[src/rtl/uart_rx_frame_assembler.sv]
// Receives bytes from a UART and finds frames that start with the header 0xAA 0x55.
// Each R,G,B triple becomes one pixel with x/y coordinates. A trailing byte checks the sum of the payload.
module uart_rx_frame_assembler #(
  parameter int WIDTH   = 10,
  parameter int HEIGHT  = 1,
  parameter int TIMEOUT = 500000
) (
  input  logic       clk,
  input  logic       rst,
  input  logic [7:0] rx_data,
  input  logic       rx_done,
  input  logic       rx_err,
  output logic [7:0] pix_red,
  output logic [7:0] pix_green,
  output logic [7:0] pix_blue,
  output logic [9:0] pix_x,
  output logic [9:0] pix_y,
  output logic       pix_valid,
  output logic       frame_done,
  output logic       frame_err,
  output logic [2:0] state
);

  typedef enum logic [2:0] {
    IDLE    = 3'd0,
    SYNC    = 3'd1,
    PAYLOAD = 3'd2,
    CHECK   = 3'd3,
    DONE    = 3'd4
  } state_t;

  localparam int             IW     = $clog2(TIMEOUT + 1);
  localparam logic [9:0]     X_LAST = 10'(WIDTH - 1);
  localparam logic [9:0]     Y_LAST = 10'(HEIGHT - 1);
  localparam logic [IW-1:0]  TO_END = IW'(TIMEOUT - 1);

  state_t        state_q;
  logic          rx_done_q;
  logic [1:0]    comp;
  logic [9:0]    x_cnt;
  logic [9:0]    y_cnt;
  logic [7:0]    sum;
  logic [7:0]    r_buf;
  logic [7:0]    g_buf;
  logic [IW-1:0] idle_cnt;
  logic          accept;
  logic          active;
  logic          timeout;

  assign accept  = rx_done & ~rx_done_q;
  assign active  = (state_q == SYNC) || (state_q == PAYLOAD) || (state_q == CHECK);
  // An accepted byte always restarts the idle count, so it outranks the timeout.
  assign timeout = active && !accept && (idle_cnt == TO_END);
  assign state   = state_q;

  always_ff @(posedge clk or posedge rst) begin
    if (rst) begin
      state_q    <= IDLE;
      rx_done_q  <= 1'b0;
      comp       <= '0;
      x_cnt      <= '0;
      y_cnt      <= '0;
      sum        <= '0;
      r_buf      <= '0;
      g_buf      <= '0;
      idle_cnt   <= '0;
      pix_red    <= '0;
      pix_green  <= '0;
      pix_blue   <= '0;
      pix_x      <= '0;
      pix_y      <= '0;
      pix_valid  <= 1'b0;
      frame_done <= 1'b0;
      frame_err  <= 1'b0;
    end else begin
      rx_done_q  <= rx_done;
      pix_valid  <= 1'b0;
      frame_done <= 1'b0;
      frame_err  <= 1'b0;

      if (accept)
        idle_cnt <= '0;
      else if (active)
        idle_cnt <= idle_cnt + 1'b1;

      if (timeout) begin
        frame_err <= 1'b1;
        state_q   <= IDLE;
      end else if (accept) begin
        if (rx_err && active) begin
          frame_err <= 1'b1;
          state_q   <= IDLE;
        end else begin
          case (state_q)
            IDLE: begin
              if (!rx_err && rx_data == 8'hAA)
                state_q <= SYNC;
            end
            SYNC: begin
              if (rx_data == 8'h55) begin
                state_q <= PAYLOAD;
                sum     <= '0;
                comp    <= '0;
                x_cnt   <= '0;
                y_cnt   <= '0;
              end else if (rx_data != 8'hAA) begin
                state_q <= IDLE;
              end
            end
            PAYLOAD: begin
              sum <= sum + rx_data;
              case (comp)
                2'd0: begin
                  r_buf <= rx_data;
                  comp  <= 2'd1;
                end
                2'd1: begin
                  g_buf <= rx_data;
                  comp  <= 2'd2;
                end
                default: begin
                  pix_red   <= r_buf;
                  pix_green <= g_buf;
                  pix_blue  <= rx_data;
                  pix_x     <= x_cnt;
                  pix_y     <= y_cnt;
                  pix_valid <= 1'b1;
                  comp      <= 2'd0;
                  if (x_cnt == X_LAST) begin
                    x_cnt <= '0;
                    y_cnt <= y_cnt + 10'd1;
                    if (y_cnt == Y_LAST)
                      state_q <= CHECK;
                  end else begin
                    x_cnt <= x_cnt + 10'd1;
                  end
                end
              endcase
            end
            CHECK: begin
              if (rx_data == sum) begin
                frame_done <= 1'b1;
                state_q    <= DONE;
              end else begin
                frame_err <= 1'b1;
                state_q   <= IDLE;
              end
            end
            default: state_q <= IDLE;
          endcase
        end
      end else if (state_q == DONE) begin
        state_q <= IDLE;
      end
    end
  end

endmodule

[config.mk]
export PLATFORM = ihp-sg13g2
export DESIGN_NAME = uart_rx_frame_assembler
export DESIGN_NICKNAME = d
export VERILOG_FILES = /design/src/rtl/uart_rx_frame_assembler.sv
export SDC_FILE = /design/constraint.sdc
export NUM_CORES = 1
export LEC_CHECK = 0
export BUFFER_PORTS_ARGS = -buffer_cell sg13g2_buf_2
export CORE_MARGIN = 20
export CORE_UTILIZATION = 40
export CTS_BUF_LIST = sg13g2_buf_8
export DETAILED_ROUTE_END_ITERATION = 7
export HOLD_SLACK_MARGIN = 0.15
export PLACE_DENSITY_LB_ADDON = 0.2
export SKIP_CTS_REPAIR_TIMING = 1
export SLEW_MARGIN = 20
export SYNTH_ARGS = -nofsm -noshare
export SYNTH_HDL_FRONTEND = slang
export SYNTH_SLANG_ARGS = --single-unit
export TNS_END_PERCENT = 20
[constraint.sdc]
create_clock -name clk -period 2.7 [get_ports clk]
set_input_delay 0.135 -clock clk [delete_from_list [all_inputs] [get_ports clk]]
set_output_delay 0.135 -clock clk [all_outputs]
set_load 0.02 [all_outputs]
# Word-level counts from Yosys, hierarchy flattened
# Cells that the tools add are included.
# Widths: inputs -> output; s select.
op_classes:
  add_sub_neg: 4
  n_eq_ne: 19
  mux: 41
  bitwise: 5
  n_reduce_logical: 22
op_table:
  columns: ["cell", "count"]
  rows:
  - ["$mux 10", 5]
  - ["$pmux 10 s2", 2]
  - ["$mux 19", 2]
  - ["$mux 3", 11]
  - ["$add 10x1->10 const B", 2]
  - ["$reduce_and 5->1", 4]
  - ["$add 19x1->19 const B", 1]
  - ["$eq 19x19->1 const B", 1]
  - ["$pmux 8 s2", 1]
  - ["$mux 1", 15]
  - ["$pmux 3 s4", 1]
  - ["$reduce_and 6->1", 2]
  - ["$eq 10x4->1 const B", 1]
  - ["$logic_not 10->1", 1]
  - ["$ne 5x3->1 const B", 2]
  - ["$add 8x8->8", 1]
  - ["$eq 8x7->1 const B", 1]
  - ["$eq 8x8->1", 1]
  - ["$eq 8x8->1 const B", 1]
  - ["$mux 8", 1]
  - ["$ne 8x8->1 const B", 1]
  - ["$pmux 2 s2", 2]
  - ["$reduce_and 7->1", 1]
  - ["$eq 3x2->1 const B", 2]
  - ["19 further kinds", 29]
totals:
  regBits: 116
  output_inout_bits: 50

# Logic depth before layout (Yosys ltp)
# Gate-level depths: netlist (run 1).
logic_depth:
  word_depth: 8
  depth_mapped: 9
  ltp_nobuf: 6

# Worst setup path after synthesis (run 1)
# Ideal clock, no wire load.
synth_path:
  path_kind: "register to register"
  startpoint: "register state_q[1], in the netlist state[1]"
  endpoint: "register y_cnt[3]"
  setup_time_ns: 0.124
  t_arrival_ns: 1.226
  path_slack_ns: 1.350
  stages_incl_launch_ff: 10
  synth_period_minus_slack_ns: 1.350
  cell_sequence: "dfrbpq_1 > buf_8 > or2_1 > or4_1 > o21ai_1 > buf_4 > nand3_1 > buf_4 > or3_1 > a21oi_1"
synth_between:
  elab_chain_len: 7
  elab_cells_between_ends: 16
synth_rtl:
  columns: ["element", "line_no", "text"]
  rows:
  - ["from (decl)", "37", "state_t state_q;"]
  - ["from (signal assigned)", "58", "state_q <= IDLE;"]
  - ["from (signal assigned)", "88", "state_q <= IDLE;"]
  - ["from (signal assigned)", "92", "state_q <= IDLE;"]
  - ["$eq 3x1->1 or $eq 3x2->1 (tied branches)", "51, 94", null]
  - ["$logic_or 1x1->1 (2 in series)", "51", "assign active = (state_q == SYNC) || (state_q == PAYLOAD) || (state_q == CHECK);"]
  - ["$logic_and 1x1->1 (2 in series)", "53", "assign timeout = active && !accept && (idle_cnt == TO_END);"]
  - ["$not 1->1 (no source line)", null, null]
  - ["$reduce_and 7->1 (no source line)", null, null]
  - ["to (signal assigned)", "131", "y_cnt <= y_cnt + 10'd1;"]
  - ["to (decl)", "41", "logic [9:0] y_cnt;"]
# Parallel ways exist; a longest one is shown, timed or not.
# A chain may end at the register's enable or synchronous reset.

# Worst setup path in the final report (run 1)
layout_path:
  startpoint: "input rx_done"
  endpoint: "register pix_green[2]"
layout_between:
  elab_chain_len: 6
layout_rtl:
  columns: ["element", "line_no", "text"]
  rows:
  - ["from (decl)", "11", "input logic rx_done,"]
  - ["$and 1x1->1 (*)", "50", "assign accept = rx_done & ~rx_done_q;"]
  - ["$logic_not 1->1", "53", null]
  - ["$logic_and 1x1->1 (2 in series)", "53", null]
  - ["$not 1->1 (no source line)", null, null]
  - ["$reduce_and 5->1 (no source line) (*)", null, null]
  - ["to (signal assigned)", "123", "pix_green <= g_buf;"]
  - ["to (decl)", "14", "output logic [7:0] pix_green,"]
# Every way passes the cells marked *; elsewhere a longest branch is shown, timed or not.

==> results of run 1 <==
==> critical path, delay by kind of cell <==
kind	cells	cell delay [ns]
buf+inv	4	0.90
mux	1	0.18
simple gates	3	0.80
==> registers in the layout (all words and copies together) (netlist names) <==
signal,flops
x_cnt,10
comp,2
frame_err,1
pix_green,8
idle_cnt,19
y_cnt,10
state,3
r_buf,8
pix_blue,8
pix_y,10
rx_done_q,1
sum,8
pix_valid,1
g_buf,8
pix_x,10
pix_red,8
frame_done,1
==> area by class of cell <==
type	instances	area, um^2
inverter	17	92.5
fill	1527	13500
clock inverter	12	65.3
timing repair buffer	120	1040
clock buffer	49	1160
sequential	116	5680
multi-input combinational	399	4470
==> worst paths after layout <==
kind | from | to | slack [ns] | depth (start not counted)
setup / recovery | rx_done | pix_green[2]$_DFFE_PP0P_ | 0.86 | 8
hold / removal | rx_err | sum[2]$_DFFE_PP0P_ | 0.21 | 4
setup reg to reg | rx_done_q$_DFF_PP0_ | pix_green[2]$_DFFE_PP0P_ | 0.94 | 6
hold reg to reg | pix_x[6]$_DFFE_PP0P_ | pix_x[6]$_DFFE_PP0P_ | 0.28 | 2
max in group asynchronous | rst | pix_green[7]$_DFFE_PP0P_ | 1.72 | 5
min in group asynchronous | rst | pix_x[4]$_DFFE_PP0P_ | 0.24 | 2
==> cells in the mapped netlist, drive strengths merged <==
master	instances	area, um^2
or2	8	72.6
mux2	50	907
nand2	46	341
and3	9	114
nor2b	7	63.5
nor2	48	370
xnor2	21	305
nand2b	13	123
or3	5	63.5
a21o	9	114
nor4	16	229
nor3	14	127
xor2	17	247
and2	10	90.7
o21ai	39	354
nand3b	7	88.9
a221oi	7	102
a22oi	7	75.9
and4	4	58.1
a21oi	12	109
dfrbpq	116	5680
nand4	19	207
nand3	26	236
buf	50	543
inv	17	92.5
or4	5	72.6
==> metrics by stage <==
step	hold WS [ns]	std cells
6_report	0.208	713
5_1_grt	0.217	713
4_1_cts	-0.0820	707
3_5_place_dp	0.242	646
3_3_place_gp	0.239	646
2_1_floorplan	0.167	582
==> kinds of logic (layout without fill, tap and decap cells) <==
family	count (synthesis)	in the layout	synth area share (%)
xor+xnor	38	38	5.11
flops	116	116	52.7
mux	50	50	8.41
buf+inv	67	198	5.89
compound gates	74	74	6.99
simple gates	237	237	20.9
==> where the power goes <==
part	switching, mW	internal (mW)
Clock	0.619	1.34
Combinational	0.123	0.0788
Sequential	0.0325	2.39
Total	0.774	3.81
==> cells in the final DEF, fill, tap and decap left out, drive strengths merged <==
cell and count:
nor3 14, or2 8, nand3 26, and4 4
nor4 16, a21oi 12, nor2b 7, nor2 48
o21ai 39, and2 10, nand2 46, or4 5
a221oi 7, or3 5, nand2b 13, inv 29
buf 163, nand4 19, a21o 9, nand3b 7
xor2 17, and3 9, dfrbpq 116, a22oi 7
dlygate4sd3 6, xnor2 21, mux2 50
==> per-layer routing <==
metal   track usage, %  vias to the layer above  wire [um]
Metal5               0                        -         33
Metal4               0                        3        388
Metal3            10.4                       80       8850
Metal2            16.8                     2136      11100
Metal1               -                     2381          -
==> results.cfg, run 1 <==
[synth]
yosysSeqAreaShare_pct = 52.7
synth_warnings = 1
synth_nets = 594
synthCells = 582
synth.avg_cell_area_um2 = 18.5
synth_cell_types = 33
synth_area_um2 = 10800
ys_ff_latch = 116

[global_routing]
grt_pass1_vias = 4752
antenna_found_initial = 0
grt_pass1_wl_um = 31900
grt_remaining_overflow = 0
grt_max_degree = 17
groute.usage.overall_pct = 6.63

[layout]
drive_above_1_share_pct = 17.5
syn_to_final_growth_pct = 15.9
finish.utilization_pct = 48.1
finish.instance_area_um2 = 12500
nets = 715
diodes = 0

[clock_tree]
cts_max_path_buffers = 3
clock_sinks = 116
insertion_delay_ns = 0.30
cts-buffers-inserted = 49
cts_tree = done
path_clk_slew_ns = 0.02
root_buffer = buf_8
htreeDepth = 5

[worst_setup_path]
critPathMaxFanout = 8
crit_arrival_ns = 2.02
max_stage_delay_ns = 0.36
cp.required_ns = 2.89
critPathSlowestCell = dlygate4sd3_1
path_common_cell = buf_1
cp-end-kind = flip-flop
crit_chain = dlygate4sd3_1, buf_2, nand2b_1, nor4_2, nand2_2, buf_1, buf_1, mux2_1
crit_type = input pin to flip-flop
critPathLaunchType = input pin

[routing]
viasPerCell = 6.45
wl_per_cell_um = 28.6
first_pass_iters = 4
route.vias.total = 4600
drc = 0
wl_um = 20400
antenna_left = 0
drtIter0Drc = 194

[timing]
slew_headroom_pct = 79.3
worst_pin_slew_ns = 0.519
fin_tns_setup_ns = 0
hold_viol = 0
fmax_mhz = 545
setup_slack_ns = 0.865
fin_crit_sh_pct = 68.0
setup_violations = 0
layout_min_cycle_time_ns = 1.84
slew_viol_final = 0
skew_ns = 0.00595
rsz0062_at_grt = no
drv_fanout = 1

[floorplanning]
well_tap_count = 0
die_y_um = 204
initial_core_util_pct = 41.5
rows = 42
die_w_um = 204
core_um2 = 26000
ios = 62
die-area_um2 = 41700

[status]
violations = max-fanout violations
status = finished with violations

[placed_design]
post_dp_cell_area_um2 = 11200
pre_cts_slack_ns = 0.906
io_buffers = 61
place_hpwl_um = 15200
gp_congestion = 0.500

[power]
pwr_density_cell_nw_per_um2 = 366
power_mw = 4.58
ir_worst_vdd_v = 0.0119
p_leak_nw = 912

[run]
cap_violations = 0

[hold_path]
hp-class = input pin to flip-flop
(Power assumes the default switching activity.)
==> run 2: changes to the inputs <==
- clock period: 2.7 -> 1.61 ns (I/O delays scaled with it)
==> run 2 against run 1 <==
Effect of this change: the flow still finishes with violations (max-fanout violations); flip-flop and latch count stayed put; cell count is 3.5% higher; critical path depth is 1 lower; largest cell class unchanged; first-iteration DRC count is 4.6% lower; core utilization is 0.91 points higher; highest routed layer unchanged; critical path type is now flip-flop to flip-flop; clock-buffer cell count stayed put; non-clock buffer count is 25 higher.
==> results.cfg, run 2 (synthesis gave the netlist of run 1 again) <==
[clock_tree]
path_clk_slew_ns = 0.02
cts_tree = done
root_buffer = buf_8
cts_max_path_buffers = 3
clock_sinks = 116
insertion_delay_ns = 0.30
htreeDepth = 5
cts-buffers-inserted = 49

[layout]
drive_above_1_share_pct = 18.2
layout_commonest_cell = dfrbpq_1
largest_reg_flops = 19
diodes = 0
top_register = idle_cnt
nets = 740
layout_common_cells = 116 x dfrbpq_1, 68 x buf_2, 66 x buf_1
syn_to_final_growth_pct = 18.1

[routing]
route.vias.total = 4596
drtIter0Drc = 185
drc = 0
first_pass_iters = 4
wl_um = 20000
antenna_left = 0
viasPerCell = 6.23
wl_per_cell_um = 27.0

[worst_setup_path]
critPathLaunchType = flip-flop
max_stage_delay_ns = 0.27
reg2reg_slack_ns = 0.13
crit_arrival_ns = 1.65
crit_type = flip-flop to flip-flop
path_buf_inv = 1
crit_family = simple AND/OR/NAND/NOR gates
r2r_start = state[0]$_DFFE_PP0P_
critPathMaxFanout = 7
cp-end-kind = flip-flop
critPathSlowestCell = or4_1
crit_path_start = state[0]$_DFFE_PP0P_
cp.required_ns = 1.78
crit_chain = buf_1, nor2b_1, and2_1, a22oi_1, or4_1, or3_1, a21oi_1

[global_routing]
grt_pass1_wl_um = 31000
grt_max_degree = 17
antenna_found_initial = 0
grt_pass1_vias = 4759
groute.usage.overall_pct = 6.41
grt_remaining_overflow = 0

[timing]
drv_fanout = 1
rsz0062_at_grt = no
slew_headroom_pct = 86.9
slew_viol_final = 0
skew_ns = 0.00427
hold_viol = 0
fin_tns_setup_ns = 0
layout_min_cycle_time_ns = 1.48
worst_pin_slew_ns = 0.329
fmax_mhz = 675
setup_slack_ns = 0.128
fin_crit_sh_pct = 92.0
setup_violations = 0

[run]
cap_violations = 0

[floorplanning]
die_w_um = 204
die-area_um2 = 41700
core_um2 = 26000
rows = 42
well_tap_count = 0
initial_core_util_pct = 41.5
ios = 62
die_y_um = 204

[placed_design]
place_hpwl_um = 14900
io_buffers = 61
pre_cts_slack_ns = 0.123
gp_congestion = 0.498

[hold_path]
hp-class = input pin to flip-flop
hp-start = rx_data[7]

[power]
ir_worst_vdd_v = 0.0122
pwr_density_cell_nw_per_um2 = 601
p_leak_nw = 914

[status]
violations = max-fanout violations
status = finished with violations
[run 2: cell types whose count changed in the layout (fill, tap and decap cells not counted), sizes merged]
cell / delta
dlygate4sd3: +3
buf: +22
[run 2: report_power, final]
group | switching (mW) | total (mW) | internal, mW
clock | 1.01 | 3.25 | 2.24
combinational | 0.198 | 0.338 | 0.140
sequential | 0.0614 | 4.07 | 4.01
total | 1.27 | 7.66 | 6.39
[run 2: worst paths after layout]
path                                     endpoint  cells past startpoint
max                          x_cnt[7]$_DFFE_PP0P_                      7
min                          frame_done$_DFF_PP0_                      6
max reg2reg                  x_cnt[7]$_DFFE_PP0P_                      7
min reg2reg                  pix_x[9]$_DFFE_PP0P_                      2
max in group asynchronous  pix_red[0]$_DFFE_PP0P_                      6
min in group asynchronous     pix_valid$_DFF_PP0_                      3
[run 2: final cells by class]
cell class / instances / area [um^2]
repair buffers: 145 / 1270
inverters: 17 / 94.3
clock buffers: 49 / 1160
fillers: 1452 / 13200
flip-flops and latches: 116 / 5680
multi-input cells: 399 / 4470
clock inverters: 12 / 65.3
[run 2: per-stage QoR]
step,utilization [%],hold slack (ns),power (mW),cells,instance area (um^2)
after floorplan,-,0.113,4.34,582,10800
after global placement,43.7,0.198,4.42,665,11300
after detailed placement,43.7,0.201,4.42,665,11300
after CTS,48.4,-0.122,7.70,726,12600
after global routing,49.0,0.185,7.91,738,12700
final,49.0,0.193,7.66,738,12700
[run 2: worst min-delay path: cells and delay by family]
family | cells | cell delay, ns
xor+xnor | 1 | 0.07
simple gates | 4 | 0.21
buf+inv | 1 | 0.08
[run 2: layer usage]
layer / vias up / track usage, % / routed length, um
Metal5: - / 0 / 16
Metal3: 58 / 10.7 / 9000
Metal1: 2417 / - / -
Metal4: 2 / 0 / 296
Metal2: 2119 / 15.4 / 10700
